$ cat src/rtl/ptp_as_pkg.sv
// rtl/ptp_as_pkg.sv - shared PTP AS dispatcher state encoding and metadata layout
package ptp_as_pkg;

    typedef enum logic [2:0] {
        ST_IDLE,
        ST_REQ,
        ST_XFER,
        ST_DROP,
        ST_DONE
    } tx_state_e;

    localparam int EGRESS_LSB = 11;
    localparam int EGRESS_W   = 8;

    // Field layout of the low 64 metadata bits as produced by the AS engine
    typedef struct packed {
        logic [11:0] rsvd_hi;
        logic [7:0]  frame_type;
        logic [24:0] rsvd_mid;
        logic [7:0]  egress_bitmap;
        logic [6:0]  ts_addr;
        logic [3:0]  rsvd_lo;
    } ptp_meta_t;

endpackage

$ cat src/rtl/ptp_tx_ack_timer.sv
// rtl/ptp_tx_ack_timer.sv - load/count/expire counter bounding the MAC ack wait
module ptp_tx_ack_timer #(
    parameter int LIMIT = 1024
) (
    input  logic clk,
    input  logic rst,
    input  logic load,
    input  logic count_en,
    output logic expire
);

    localparam int CW = $clog2(LIMIT + 1);

    logic [CW-1:0] cnt;

    // Expires in the LIMIT-th counting cycle so the request stays up exactly LIMIT cycles
    assign expire = count_en && (cnt == CW'(LIMIT - 1));

    always_ff @(posedge clk) begin
        if (rst || load) begin
            cnt <= '0;
        end else if (count_en && !expire) begin
            cnt <= cnt + CW'(1);
        end
    end

endmodule

$ cat src/rtl/ptp_tx_dispatch.sv
// rtl/ptp_tx_dispatch.sv - one-frame-at-a-time PTP egress dispatcher to a single TX MAC port
// Optional ack timeout enabled by defining PTP_TX_DISPATCH_TIMEOUT_EN.
module ptp_tx_dispatch
    import ptp_as_pkg::*;
#(
    parameter int METADATA_WIDTH   = 64,
    parameter int CROSS_DATA_WIDTH = 8,
    parameter int PORT_NUM         = 8,
    parameter int ACK_TIMEOUT      = 1024
) (
    input  logic                                      i_clk,
    input  logic                                      i_rst,
    input  logic [CROSS_DATA_WIDTH:0]                 i_as_axi_data,
    input  logic [CROSS_DATA_WIDTH/8-1:0]             i_as_axi_data_keep,
    input  logic                                      i_as_axi_data_valid,
    output logic                                      o_as_axi_data_ready,
    input  logic                                      i_as_axi_data_last,
    input  logic [METADATA_WIDTH-1:0]                 i_as_metadata,
    input  logic                                      i_as_metadata_valid,
    output logic                                      o_as_tx_done,
    output logic                                      o_as_tx_drop,
    input  logic [PORT_NUM-1:0]                       i_mac_port_link,
    output logic [PORT_NUM-1:0]                       o_mac_req,
    input  logic [PORT_NUM-1:0]                       i_mac_ack,
    output logic [PORT_NUM*(CROSS_DATA_WIDTH+1)-1:0]  o_mac_axi_data,
    output logic [PORT_NUM*(CROSS_DATA_WIDTH/8)-1:0]  o_mac_axi_data_keep,
    output logic [PORT_NUM-1:0]                       o_mac_axi_data_valid,
    input  logic [PORT_NUM-1:0]                       i_mac_axi_data_ready,
    output logic [PORT_NUM-1:0]                       o_mac_axi_data_last,
    output logic [METADATA_WIDTH-1:0]                 o_mac_metadata,
    output logic [PORT_NUM-1:0]                       o_mac_metadata_valid
);

    localparam int DW = CROSS_DATA_WIDTH + 1;
    localparam int KW = CROSS_DATA_WIDTH / 8;
    localparam int PW = (PORT_NUM > 1) ? $clog2(PORT_NUM) : 1;

    tx_state_e                 state;
    logic [PW-1:0]             target;
    logic [METADATA_WIDTH-1:0] meta_q;
    logic [PORT_NUM-1:0]       req_q;
    logic [PORT_NUM-1:0]       md_valid_q;
    logic                      done_q;
    logic                      drop_q;
    logic [PORT_NUM-1:0]       egress_mask;
    logic [PW-1:0]             first_port;
    logic                      timeout_hit;

    function automatic logic [PORT_NUM-1:0] bitmap_to_mask(input logic [EGRESS_W-1:0] b);
        logic [PORT_NUM-1:0] m;
        m = '0;
        for (int i = 0; i < PORT_NUM && i < EGRESS_W; i++) begin
            m[i] = b[i];
        end
        return m;
    endfunction

    // Scans downwards so the lowest set bit is the last one written
    function automatic logic [PW-1:0] lowest_set(input logic [PORT_NUM-1:0] v);
        logic [PW-1:0] idx;
        idx = '0;
        for (int i = PORT_NUM - 1; i >= 0; i--) begin
            if (v[i]) begin
                idx = PW'(i);
            end
        end
        return idx;
    endfunction

    function automatic logic [PORT_NUM-1:0] port_onehot(input logic [PW-1:0] idx);
        logic [PORT_NUM-1:0] m;
        m = '0;
        m[idx] = 1'b1;
        return m;
    endfunction

    assign egress_mask = bitmap_to_mask(i_as_metadata[EGRESS_LSB +: EGRESS_W]);
    assign first_port  = lowest_set(egress_mask);

`ifdef PTP_TX_DISPATCH_TIMEOUT_EN
    ptp_tx_ack_timer #(
        .LIMIT    (ACK_TIMEOUT)
    ) u_ack_timer (
        .clk      (i_clk),
        .rst      (i_rst),
        .load     (state != ST_REQ),
        .count_en (state == ST_REQ),
        .expire   (timeout_hit)
    );
`else
    logic unused_ack_timeout;
    assign unused_ack_timeout = (ACK_TIMEOUT == 0);
    assign timeout_hit        = 1'b0;
`endif

    always_ff @(posedge i_clk) begin
        if (i_rst) begin
            state      <= ST_IDLE;
            target     <= '0;
            meta_q     <= '0;
            req_q      <= '0;
            md_valid_q <= '0;
            done_q     <= 1'b0;
            drop_q     <= 1'b0;
        end else begin
            md_valid_q <= '0;
            done_q     <= 1'b0;
            drop_q     <= 1'b0;
            case (state)
                ST_IDLE: begin
                    if (i_as_metadata_valid) begin
                        meta_q <= i_as_metadata;
                        target <= first_port;
                        if (egress_mask == '0 || !i_mac_port_link[first_port]) begin
                            state <= ST_DROP;
                        end else begin
                            state <= ST_REQ;
                            req_q <= port_onehot(first_port);
                        end
                    end
                end
                ST_REQ: begin
                    if (i_mac_ack[target]) begin
                        req_q      <= '0;
                        md_valid_q <= port_onehot(target);
                        state      <= ST_XFER;
                    end else if (!i_mac_port_link[target] || timeout_hit) begin
                        req_q <= '0;
                        state <= ST_DROP;
                    end
                end
                ST_XFER: begin
                    if (i_as_axi_data_valid && o_as_axi_data_ready && i_as_axi_data_last) begin
                        state  <= ST_DONE;
                        done_q <= 1'b1;
                    end
                end
                ST_DROP: begin
                    if (i_as_axi_data_valid && i_as_axi_data_last) begin
                        state  <= ST_DONE;
                        done_q <= 1'b1;
                        drop_q <= 1'b1;
                    end
                end
                ST_DONE: state <= ST_IDLE;
                default: state <= ST_IDLE;
            endcase
        end
    end

    // Zero-latency pass-through steered by the registered target
    always_comb begin
        o_as_axi_data_ready  = 1'b0;
        o_mac_axi_data       = '0;
        o_mac_axi_data_keep  = '0;
        o_mac_axi_data_valid = '0;
        o_mac_axi_data_last  = '0;
        if (state == ST_XFER) begin
            o_as_axi_data_ready = i_mac_axi_data_ready[target];
            for (int p = 0; p < PORT_NUM; p++) begin
                if (target == PW'(p)) begin
                    o_mac_axi_data[p*DW +: DW]      = i_as_axi_data;
                    o_mac_axi_data_keep[p*KW +: KW] = i_as_axi_data_keep;
                    o_mac_axi_data_valid[p]         = i_as_axi_data_valid;
                    o_mac_axi_data_last[p]          = i_as_axi_data_last;
                end
            end
        end else if (state == ST_DROP) begin
            o_as_axi_data_ready = 1'b1;
        end
    end

    assign o_mac_req            = req_q;
    assign o_mac_metadata       = meta_q;
    assign o_mac_metadata_valid = md_valid_q;
    assign o_as_tx_done         = done_q;
    assign o_as_tx_drop         = drop_q;

endmodule

$ cat config.mk
export PLATFORM = asap7
export DESIGN_NAME = ptp_tx_dispatch
export DESIGN_NICKNAME = d
export VERILOG_FILES = /design/src/rtl/ptp_as_pkg.sv /design/src/rtl/ptp_tx_ack_timer.sv /design/src/rtl/ptp_tx_dispatch.sv
export SDC_FILE = /design/constraint.sdc
export NUM_CORES = 1
export LEC_CHECK = 0
export BUFFER_PORTS_ARGS = -buffer_cell BUFx2_ASAP7_75t_R
export CAP_MARGIN = 20
export CELL_PAD_IN_SITES_DETAIL_PLACEMENT = 2
export CELL_PAD_IN_SITES_GLOBAL_PLACEMENT = 2
export CORE_ASPECT_RATIO = 0.5
export CORE_MARGIN = 1
export CORE_UTILIZATION = 27
export CORNER = BC
export CTS_CLUSTER_SIZE = 25
export DETAILED_ROUTE_END_ITERATION = 8
export PLACE_DENSITY_LB_ADDON = 0.25
export SYNTH_ARGS = -nofsm -noshare
export SYNTH_HDL_FRONTEND = slang
export SYNTH_SLANG_ARGS = --single-unit
$ cat constraint.sdc
# times in ps, capacitances in fF
create_clock -name i_clk -period 290 [get_ports i_clk]
set_input_delay 14.5 -clock i_clk [delete_from_list [all_inputs] [get_ports i_clk]]
set_output_delay 14.5 -clock i_clk [all_outputs]
set_load 1 [all_outputs]
After elaboration in Yosys (flattened, before gate mapping)

Index checks and enable logic that the tools add are counted.

Input port bits: 103
Flip-flop bits (word level): 88
Word-level logic and storage cells: 118
Output and inout bits: 179

Eq/ne operators: 15
Bitwise gates (word level): 3
Mux-type cells: 73
Reduce and logical (&&, ||, !) cells: 16
Order comparisons: 4

Operators with widths:

| operator                                                   | count |
|---|---|
| 2-to-1 mux 72 bit                                          | 1 |
| 2-to-1 mux 9 bit                                           | 8 |
| 2-to-1 mux 8 bit                                           | 7 |
| 2-to-1 mux 3 bit                                           | 13 |
| 2-to-1 mux 1 bit                                           | 34 |
| case mux 8 bit (2 select lines)                            | 1 |
| binary-select mux 1 bit (select 3 bit)                     | 4 |
| == test 3 x 2 -> 1 bit, second input constant              | 4 |
| == test 3 bit, second input constant                       | 4 |
| case mux 3 bit (4 select lines)                            | 1 |
| zero test 8 bit                                            | 1 |
| less-than comparator 3 x 4 -> 1 bit, second input constant | 2 |
| != test 2 bit, second input constant                       | 4 |
| AND reduction 4 bit                                        | 2 |
| demux 1 bit (select 3 bit)                                 | 2 |
| == test 3 x 1 -> 1 bit, second input constant              | 2 |
| >= comparator 3 x 1 -> 1 bit, second input constant        | 2 |
| zero test 3 bit                                            | 2 |
| logical AND 1 bit                                          | 5 |
| != test 3 bit, second input constant                       | 1 |
| inverter 1 bit                                             | 3 |
| OR reduction 3 bit                                         | 1 |
| 2-to-1 mux 2 bit                                           | 1 |
| case mux 1 bit (2 select lines)                            | 1 |
| 5 further kinds                                            | 5 |

Logic depth before layout (Yosys ltp)

Gate-level depths: netlist (run 1).

Word-level depth: 15
Depth in mapped cells: 9
Depth with buffers taken out: 7

Least setup slack after synthesis (run 1)

Ideal clock, no wire load.

Path kind: reg-to-reg
Start: reg target[1]
End: reg req_q[2] (netlist: o_mac_req[2])
Required time: 276.1 ps
Stages on the path, launching flop included: 10
Buffers on the path: 2
Setup slack: 55.6 ps
Period minus slack after synthesis: 234.4 ps
Library setup time: 13.9 ps
Data arrival time: 220.4 ps
Path through: DFFHQNx1 > BUFx6f > AND2x2 > AOI21x1 > AO222x2 > OA21x2 > AO221x1 > BUFx6f > OR5x1 > OAI21x1

Word-level cells in the longest chain between the ends: 4
Elaborated cells between the ends (all ways): 8
Those cells by class: eq/ne (1); mux (6); reduce/logical (1)

RTL lines:

| item                                                                                    | line                                           | RTL |
|---|---|---|
| start, declared                                                                         | ptp_tx_dispatch.sv:39                          | `logic [PW-1:0] target;` |
| start signal, assigned                                                                  | ptp_tx_dispatch.sv:113                         | `target <= first_port;` |
| binary-select mux 1 bit (select 3 bit), on equally long branches                        | ptp_tx_dispatch.sv:123, ptp_tx_dispatch.sv:127 |  |
| 2-to-1 mux 1 bit, on equally long branches                                              | ptp_tx_dispatch.sv:123, ptp_tx_dispatch.sv:127 |  |
| != test 3 bit (no line) / 2-to-1 mux 8 bit (equally long branches)                      | n/a                                            |  |
| AND reduction 4 bit (no line) / case mux 8 bit (2 select lines) (equally long branches) | n/a                                            |  |
| end signal, assigned                                                                    | ptp_tx_dispatch.sv:118                         | `req_q <= port_onehot(first_port);` |
| end, declared                                                                           | ptp_tx_dispatch.sv:41                          | `logic [PORT_NUM-1:0] req_q;` |

Several ways; a longest one is shown, not always the timed one. The select of a mux whose other input is x is not followed.
A chain may end at the register's enable or synchronous reset.

Final worst setup path (run 1)

Start: reg target[0]
End: reg req_q[1] (netlist: o_mac_req[1])

Same word-level chain as after synthesis.

==> results of run 1 <==
## worst min-delay path by stage
stage | from | end | slack, ps | cells past startpoint
floorplan | i_rst | o_mac_req[0] | 23 | 2
global placement | i_rst | state[0] | 37 | 2
detailed placement | i_rst | state[0] | 37 | 2
CTS | i_as_metadata[6] | o_mac_metadata[6] | 0.8 | 3
global route | i_as_metadata[30] | o_mac_metadata[30] | 0.1 | 3
finish | i_as_metadata[5] | o_mac_metadata[5] | 3 | 3
## cells in the final DEF (no fill, tap or decap), drive strengths merged
master and count:
AO222 1, NAND2 7, OA211 68, AOI22 1
OR5 3, NAND3 1, AOI21 4, OR4 9
AND2 13, AND3 107, AO22 2, OA21 9
NOR2 20, OR2 13, INV 110, DFFHQN 88
OR3 4, OAI21 10, CKINVDC 1, AOI221 1
AO21 78, BUF 372, AND5 1, AO221 6
## flip-flops by register name, summed over array words and instances (netlist names)
name	flops
o_mac_metadata	64
o_mac_metadata_valid	8
o_mac_req	8
state	3
target	3
o_as_tx_done	1
o_as_tx_drop	1
## layout make-up
cell class | count | area share [%]
multi-input combinational | 358 | 36.1
timing repair buffer | 358 | 27.2
sequential | 88 | 26.4
inverter | 109 | 4.92
clock buffer | 14 | 2.58
tap | 82 | 2.46
clock inverter | 2 | 0.405
## report_power, final
part / switching, mW / internal [mW]
Combinational: 0.511 / 0.466
Sequential: 0.0440 / 0.651
Clock: 0.171 / 0.231
## worst max-delay path, stage by stage, from the launching register on
cell and delay [ps]:
DFFHQNx1 60, INVx1 32, AND3x1 26, AO221x1 22, OA21x2 19, AO221x1 39
NOR2x2 31, OAI21x1 15
## metal layers
metal  vias up  wire, um  part of all wire [%]  track usage, %
M1        2707         -                     -               -
M2        3620       945                    38            18.2
M3         415      1110                    45            16.9
M4         179       217                   8.8            3.61
M5           0       189                   7.7            4.07
M6           0         0                     0               0
M7           -         0                     0               0
## through the flow
step / setup slack, ps / util [%] / area [um2] / power (mW)
detailed placement: 34.4 / 35.5 / 89.4 / 1.67
CTS: 32.7 / 38.5 / 97.2 / 2.09
global route: 20.6 / 38.5 / 97.2 / 2.16
floorplan: 55.6 / - / 70.4 / 1.46
finish: 30.0 / 38.5 / 97.2 / 2.07
global placement: 38.5 / 35.5 / 89.4 / 1.66
## cells by family (layout without fill, tap and decap cells)
logic type | Yosys count | after routing
simple gates | 178 | 178
flops | 88 | 88
compound gates | 180 | 180
buf+inv | 174 | 483
## what timing repair did
item / CTS / global route
setup buffers: 0 / 0
endpoints found under the hold margin: 66 / 0
hold buffers: 67 / 0
==> results.json, run 1 <==
{
  "dr.first_iter.drc_count": 152,
  "diodes": 0,
  "core_area_um2": 252,
  "clk_pin_slew_ps": 15,
  "synthTopCellsByArea": "DFFHQNx1 36%, AND3x1 13%, OA211x2 11%, AO21x1 9.7%, INVx1 6.7%",
  "drc_errors": 0,
  "syn_to_final_growth_pct": 38.1,
  "place_congestion": 0.562,
  "p_per_area_mw_per_mm2": 21300,
  "synth.distinct_cells": 28,
  "start_util_pct": 27.9,
  "drt_wl_total_um": 2460,
  "rsz0062_at_grt": "false",
  "timing.rr.start": "target[0]",
  "async_reset_ff_share_pct": 0,
  "synthCells": 620,
  "leakage_nw": 60.0,
  "synth_common_cells": "108 x INVx1, 107 x AND3x1, 88 x DFFHQNx1",
  "path_class": "flop to flop",
  "grt_pass1_wl_um": 3680,
  "cp-startpoint": "target[0]",
  "seqCellArea_um2": 25.7,
  "dpl.hpwl_um": 1800,
  "r2r-end": "o_mac_req[1]",
  "cts_root_buf": "BUFx8",
  "syn_nets": 723,
  "die_h_um": 13.4,
  "htreeDepth": 3,
  "crit_arrival_ps": 290,
  "max-vdd-ir-drop_mv": 7.55,
  "routedWlPerCell_um": 2.44,
  "hold_violations": 0,
  "yosysSeqAreaShare_pct": 36.4,
  "ant_nets": 0,
  "multiInputGateArea_um2": 35.1,
  "yosysTopAreaCellShare_pct": 36.4,
  "synth.ff_latch_count": 88,
  "synth_xor_area_share_pct": 0,
  "design.die.area_um2": 333,
  "yosys.area.top_type": "DFFHQNx1",
  "synth_adder_area_share_pct": 0,
  "fin_crit_ps": 260,
  "slew_headroom_pct": 46.6,
  "crit_path_start_kind": "flop",
  "cts_tree": "done",
  "reg2regPathDepth": 7,
  "dp.cells": 928,
  "viasPerCell": 6.85,
  "post_cts_resized": 0,
  "avgSynthCellArea_um2": 0.114,
  "finalSetupViolCount": 0,
  "ys.flop_type": "DFFHQNx1",
  "min_path_type": "input pin to flop",
  "grt_overflow_total": 0,
  "io_pins": 282,
  "clock_latency_ps": 42,
  "num_rows": 41,
  "vias": 6921,
  "synth_comb_area_leader": "compound AO/OA/AOI/OAI gates",
  "crit_end": "o_mac_req[1]",
  "endpoint_kind": "flop",
  "fin_hold_ws_ps": 2.68,
  "grt_max_degree": 68,
  "drive_gt1_share_pct": 52.0,
  "clock_sinks": 88,
  "n_fill_cell": 1718,
  "fin_skew_ps": 2.58,
  "grtUsageTotal_pct": 8.70,
  "cp.required_ps": 320,
  "tns_ps": 0,
  "maxCapViolCount": 0,
  "ff2ff_setup_slack_ps": 30,
  "nets": 1027,
  "fin_crit_sh_pct": 89.7,
  "path_max_fanout": 10,
  "clk_path_buf_depth": 2,
  "synthSimpleGateAreaFrac_pct": 22.7,
  "synth_compound_area_share_pct": 26.9,
  "fmax_ghz": 3.85,
  "portBuffers": 281,
  "maxSlewViolCount": 0,
  "die_w_um": 24.8,
  "status": "finished clean",
  "synth_area_um2": 70.4,
  "synth_most_common_cell": "INVx1",
  "synth_warnings": 1,
  "grt_pass1_vias": 6821,
  "fin_cells": 1011,
  "firstDrtPassIters": 3,
  "cts_made_buffers": 9,
  "tightest_slew_ps": 171
}
Note: power is estimated with default switching activity, not from simulation.
==> run 2, diff against run 1 <==
--- a/config.mk
+++ b/config.mk
@@ -16,6 +16,9 @@
 export CTS_CLUSTER_SIZE = 25
 export DETAILED_ROUTE_END_ITERATION = 8
 export PLACE_DENSITY_LB_ADDON = 0.25
+export SKIP_CTS_REPAIR_TIMING = 1
 export SYNTH_ARGS = -nofsm -noshare
 export SYNTH_HDL_FRONTEND = slang
+export SYNTH_HIERARCHICAL = 1
+export SYNTH_MINIMUM_KEEP_SIZE = 0
 export SYNTH_SLANG_ARGS = --single-unit
==> results.json, run 2 <==
{
  "status": "finished clean",
  "cts_root_buf": "BUFx8",
  "finalSetupViolCount": 0,
  "vias": 6924,
  "place_congestion": 0.562,
  "slew_headroom_pct": 44.6,
  "synth.ff_latch_count": 88,
  "dp.cells": 928,
  "fin_crit_ps": 260,
  "grt_pass1_vias": 6393,
  "synth.distinct_cells": 28,
  "syn_nets": 723,
  "drt_wl_total_um": 2490,
  "ys.flop_type": "DFFHQNx1",
  "swShare_pct": 35.0,
  "leakage_nw": 60.0,
  "grt_overflow_total": 0,
  "final_common_cell": "BUFx2",
  "io_pins": 282,
  "setup_slack_ps": 30.2,
  "dpl.hpwl_um": 1800,
  "nets": 1027,
  "synthCells": 620,
  "yosysTopAreaCellShare_pct": 36.4,
  "highest_layer": "M5",
  "viasPerCell": 6.85,
  "yosysSeqAreaShare_pct": 36.4,
  "synth_area_um2": 70.4,
  "fin_cells": 1011,
  "endpoint_kind": "flop",
  "dr_wl_m4_um": 228,
  "crit_arrival_ps": 290,
  "cts_tree": "done",
  "wl_m2_um": 943,
  "hold_violations": 0,
  "crit_path_start_kind": "flop",
  "dr.first_iter.drc_count": 143,
  "yosys.area.top_type": "DFFHQNx1",
  "routedWlPerCell_um": 2.46,
  "n_fill_cell": 1721,
  "htreeDepth": 3,
  "cpPeakStageDelay_ps": 60,
  "tns_ps": 0,
  "tightest_slew_ps": 177,
  "die_h_um": 13.4,
  "cpMostUsedCell": "AO221x1",
  "die_w_um": 24.8,
  "p_per_area_mw_per_mm2": 21300,
  "power.total_mw": 2.08,
  "synth_warnings": 32,
  "largest_reg_flops": 64,
  "fin_skew_ps": 2.46,
  "layout_common_cells": "350 x BUFx2, 108 x INVx1, 105 x AND3x1",
  "path_max_fanout": 10,
  "rsz0062_at_grt": "false",
  "avgSynthCellArea_um2": 0.114,
  "synth_common_cells": "108 x INVx1, 107 x AND3x1, 88 x DFFHQNx1",
  "p_sw_mw": 0.726,
  "power_frac_seq_pct": 33.5,
  "ff2ff_setup_slack_ps": 30,
  "clock_power_share_pct": 19.4,
  "max-vdd-ir-drop_mv": 7.54,
  "drive_gt1_share_pct": 52.0,
  "path_class": "flop to flop",
  "ant_nets": 0,
  "final_util_pct": 38.5,
  "min_path_type": "input pin to flop",
  "p_comb_share_pct": 47.1,
  "cp.required_ps": 321,
  "start_util_pct": 27.9,
  "syn_to_final_growth_pct": 38.1,
  "grt_pass1_wl_um": 3530,
  "firstDrtPassIters": 4,
  "core_area_um2": 252,
  "cp.buffers_inverters": 1,
  "maxCapViolCount": 0,
  "cp_top_family": "compound AO/OA/AOI/OAI gates",
  "clock_latency_ps": 42,
  "diodes": 0,
  "grt_max_degree": 68,
  "async_reset_ff_share_pct": 0,
  "synthTopCellsByArea": "DFFHQNx1 36%, AND3x1 13%, OA211x2 11%, AO21x1 9.7%, INVx1 6.7%",
  "clk_path_buf_depth": 2,
  "dp_slack_ps": 34.4,
  "power.internal_mw": 1.35,
  "num_rows": 41,
  "wl_m3_um": 1130,
  "cts_made_buffers": 9,
  "clk_pin_slew_ps": 15,
  "maxSlewViolCount": 0,
  "cp_cell_sequence": "INVx1, AND3x1, AO221x1, OA21x2, AO221x1, NOR2x2, OAI21x1",
  "drc_errors": 0,
  "design.die.area_um2": 333,
  "portBuffers": 281,
  "grtUsageTotal_pct": 8.38,
  "fin_crit_sh_pct": 89.6,
  "clock_sinks": 88,
  "cp_slowest_cell": "DFFHQNx1",
  "synth_most_common_cell": "INVx1",
  "fmax_ghz": 3.85
}
run 2: through the flow:
stage | hold WS [ps] | area, um2
final | 2.64 | 97.2
after global placement | 36.7 | 89.4
after global routing | 0.399 | 97.2
after CTS | -11.1 | 92.3
after detailed placement | 37.1 | 89.4
after floorplan | 23.0 | 70.4
run 2: cells by family (layout without fill, tap and decap cells):
family	after synthesis	count (layout)	synth area share (%)
buffers and inverters	174	483	13.9
AOI/OAI and AO/OA	180	180	26.9
and+or+nand+nor	178	178	22.7
DFF	88	88	36.4
run 2: worst paths after layout:
kind	depth (start not counted)	to	from
setup / recovery	7	o_mac_req[7]	target[0]
hold / removal	3	o_mac_metadata[5]	i_as_metadata[5]
setup reg to reg	7	o_mac_req[7]	target[0]
hold reg to reg	2	o_mac_req[2]	o_mac_req[2]
run 2: layer usage:
| metal | track usage [%] | up-vias |
|---|---|---|
| M1 | - | 2707 |
| M2 | 17.5 | 3629 |
| M3 | 15.7 | 409 |
| M4 | 3.98 | 179 |
| M5 | 4.30 | 0 |
| M6 | 0 | 0 |
| M7 | 0 | - |
run 2: worst reg2reg max path, stage by stage, from the launching register on:
cell and delay, ps:
DFFHQNx1 60, INVx1 33, AND3x1 27, AO221x1 22, OA21x2 19, AO221x1 39
NOR2x2 32, OAI21x1 17
run 2: area by class of cell:
cell class                      count  area [um2]  area share [%]
Multi-Input combinational cell    358        35.1            36.1
Clock buffer                       14        2.51            2.58
Tap cell                           82        2.39            2.46
Timing Repair Buffer              358        26.4            27.2
Inverter                          109        4.78            4.92
Clock inverter                      2       0.394           0.405
Sequential cell                    88        25.7            26.4
run 2: power groups by stage:
stage	clock (mW)	combinational, mW	sequential [mW]
CTS	0.413	0.962	0.695
detailed placement	0	0.959	0.711
finish	0.403	0.978	0.694
global placement	0	0.954	0.710
floorplan	0	0.754	0.703
global route	0.426	1.03	0.699
==> run 3, diff against run 2 <==
==> config.mk (replaced) <==
export PLATFORM = asap7
export DESIGN_NAME = ptp_tx_dispatch
export DESIGN_NICKNAME = d
export VERILOG_FILES = /design/src/rtl/ptp_as_pkg.sv /design/src/rtl/ptp_tx_ack_timer.sv /design/src/rtl/ptp_tx_dispatch.sv
export SDC_FILE = /design/constraint.sdc
export NUM_CORES = 1
export LEC_CHECK = 0
export CAP_MARGIN = 20
export CELL_PAD_IN_SITES_DETAIL_PLACEMENT = 2
export CELL_PAD_IN_SITES_GLOBAL_PLACEMENT = 2
export CORE_ASPECT_RATIO = 0.5
export CORE_MARGIN = 1
export CORE_UTILIZATION = 36
export CORNER = BC
export CTS_CLUSTER_SIZE = 25
export DETAILED_ROUTE_END_ITERATION = 8
export DONT_BUFFER_PORTS = 1
export PLACE_DENSITY_LB_ADDON = 0.25
export SKIP_CTS_REPAIR_TIMING = 1
export SYNTH_ARGS = -nofsm -noshare
export SYNTH_HDL_FRONTEND = slang
export SYNTH_SLANG_ARGS = --single-unit
==> results.json, run 3 (synthesis gave the netlist of run 1 again) <==
{
  "portBuffers": 0,
  "vias": 6155,
  "hold_violations": 67,
  "path_class": "flop to flop",
  "largest_reg_flops": 64,
  "tightest_slew_ps": 193,
  "cpPeakStageDelay_ps": 73,
  "viasPerCell": 7.84,
  "timing.rr.start": "target[1]",
  "clk_path_buf_depth": 2,
  "reg2regPathDepth": 7,
  "routedWlPerCell_um": 2.95,
  "clk_pin_slew_ps": 23,
  "rsz0062_at_grt": "false",
  "fin_crit_sh_pct": 95.1,
  "design.die.area_um2": 259,
  "htreeDepth": 3,
  "status": "finished with violations",
  "grt_max_degree": 68,
  "crit_path_start_kind": "flop",
  "die_h_um": 11.9,
  "wl_m3_um": 1010,
  "grt_pass1_wl_um": 3000,
  "diodes": 0,
  "violations": "hold timing",
  "tns_ps": 0,
  "clock_latency_ps": 50,
  "leakage_nw": 46.6,
  "fin_hold_ws_ps": -27.7,
  "dp.cells": 637,
  "hp-start": "i_as_metadata[17]",
  "dpl.hpwl_um": 1540,
  "ant_nets": 0,
  "wl_m2_um": 786,
  "grt_overflow_total": 0,
  "place_congestion": 0.554,
  "endpoint_kind": "flop",
  "cp_slowest_cell": "DFFHQNx1",
  "p_per_area_mw_per_mm2": 23600,
  "layout_common_cells": "132 x BUFx2, 108 x INVx1, 106 x AND3x1",
  "die_w_um": 21.8,
  "max-vdd-ir-drop_mv": 6.24,
  "final_common_cell": "BUFx2",
  "p_sw_mw": 0.723,
  "power.total_mw": 1.89,
  "path_max_fanout": 14,
  "cts_tree": "done",
  "whs_path_depth": 1,
  "dr_wl_m4_um": 359,
  "firstDrtPassIters": 4,
  "dr.first_iter.drc_count": 248,
  "clock_sinks": 88,
  "drt_wl_total_um": 2320,
  "io_pins": 282,
  "start_util_pct": 36.8,
  "finalSetupViolCount": 0,
  "crit_arrival_ps": 313,
  "drive_gt1_share_pct": 37.2,
  "clock_power_share_pct": 15.7,
  "core_area_um2": 192,
  "syn_to_final_growth_pct": 13.8,
  "fin_cells": 785,
  "r2r-end": "o_mac_req[2]",
  "swShare_pct": 38.2,
  "min_path_type": "input pin to flop",
  "whs_endpoint": "o_mac_metadata[17]",
  "drc_errors": 0,
  "maxSlewViolCount": 0,
  "p_comb_share_pct": 47.4,
  "power_frac_seq_pct": 36.9,
  "cp.required_ps": 327,
  "slew_headroom_pct": 39.8,
  "cp_cell_sequence": "INVx2, AND2x2, AO222x2, OA21x2, AO221x1, OR5x1, OAI21x1",
  "grt_pass1_vias": 5258,
  "cts_root_buf": "BUFx4",
  "nets": 811,
  "cts_made_buffers": 9,
  "power.internal_mw": 1.17,
  "fin_skew_ps": 3.15,
  "maxCapViolCount": 0,
  "num_rows": 36,
  "ff2ff_setup_slack_ps": 14,
  "fmax_ghz": 3.63,
  "grtUsageTotal_pct": 9.28,
  "fin_crit_ps": 276
}
[run 3: power by group through the flow]
stage	Combinational [mW]	Clock, mW	Sequential [mW]
after floorplan	0.754	0	0.703
after global placement	0.765	0	0.714
after detailed placement	0.767	0	0.715
after CTS	0.769	0.304	0.696
after global routing	0.942	0.315	0.705
final	0.897	0.296	0.698
[run 3: layout make-up]
| cell class | count | area, um2 |
|---|---|---|
| clock buffers | 10 | 1.04 |
| well taps | 72 | 2.10 |
| clock inverters | 6 | 0.933 |
| fillers | 1248 | 111 |
| multi-input cells | 358 | 35.0 |
| inverters | 109 | 4.78 |
| flip-flops and latches | 88 | 25.7 |
| repair buffers | 142 | 10.6 |
[run 3: how the worst max path moves through the flow]
stage | start | slack [ps] | cells after the start | end
detailed placement | target[1] | 20 | 7 | o_mac_req[3]
global route | target[1] | 5 | 7 | o_mac_req[2]
floorplan | target[1] | 56 | 9 | o_mac_req[2]
finish | target[1] | 14 | 7 | o_mac_req[2]
global placement | target[1] | 23 | 7 | o_mac_req[2]
CTS | target[1] | 16 | 7 | o_mac_req[3]
[run 3: critical path: cells and delay by family (launching register included)]
| family | cells | cell delay (ps) |
|---|---|---|
| buffers and inverters | 1 | 26 |
| AO/OA/AOI/OAI | 4 | 97 |
| flip-flops | 1 | 73 |
| AND/OR/NAND/NOR | 2 | 65 |
[run 3: metrics by stage]
stage / instance area [um2] / util (%) / setup WS [ps]
5_1_grt: 80.1 / 41.8 / 4.72
4_1_cts: 70.5 / 36.8 / 15.7
2_1_floorplan: 70.4 / - / 55.6
3_3_place_gp: 68.5 / 35.8 / 22.7
3_5_place_dp: 68.5 / 35.8 / 19.6
6_report: 80.1 / 41.8 / 14.2
[run 3: per-layer routing]
metal	vias up	GRT usage, %	share of wire [%]
M6	0	0	0
M3	499	16.1	43
M2	3231	18.4	34
M7	-	0	0
M4	150	7.45	15
M5	0	4.22	7.1
M1	2275	-	-
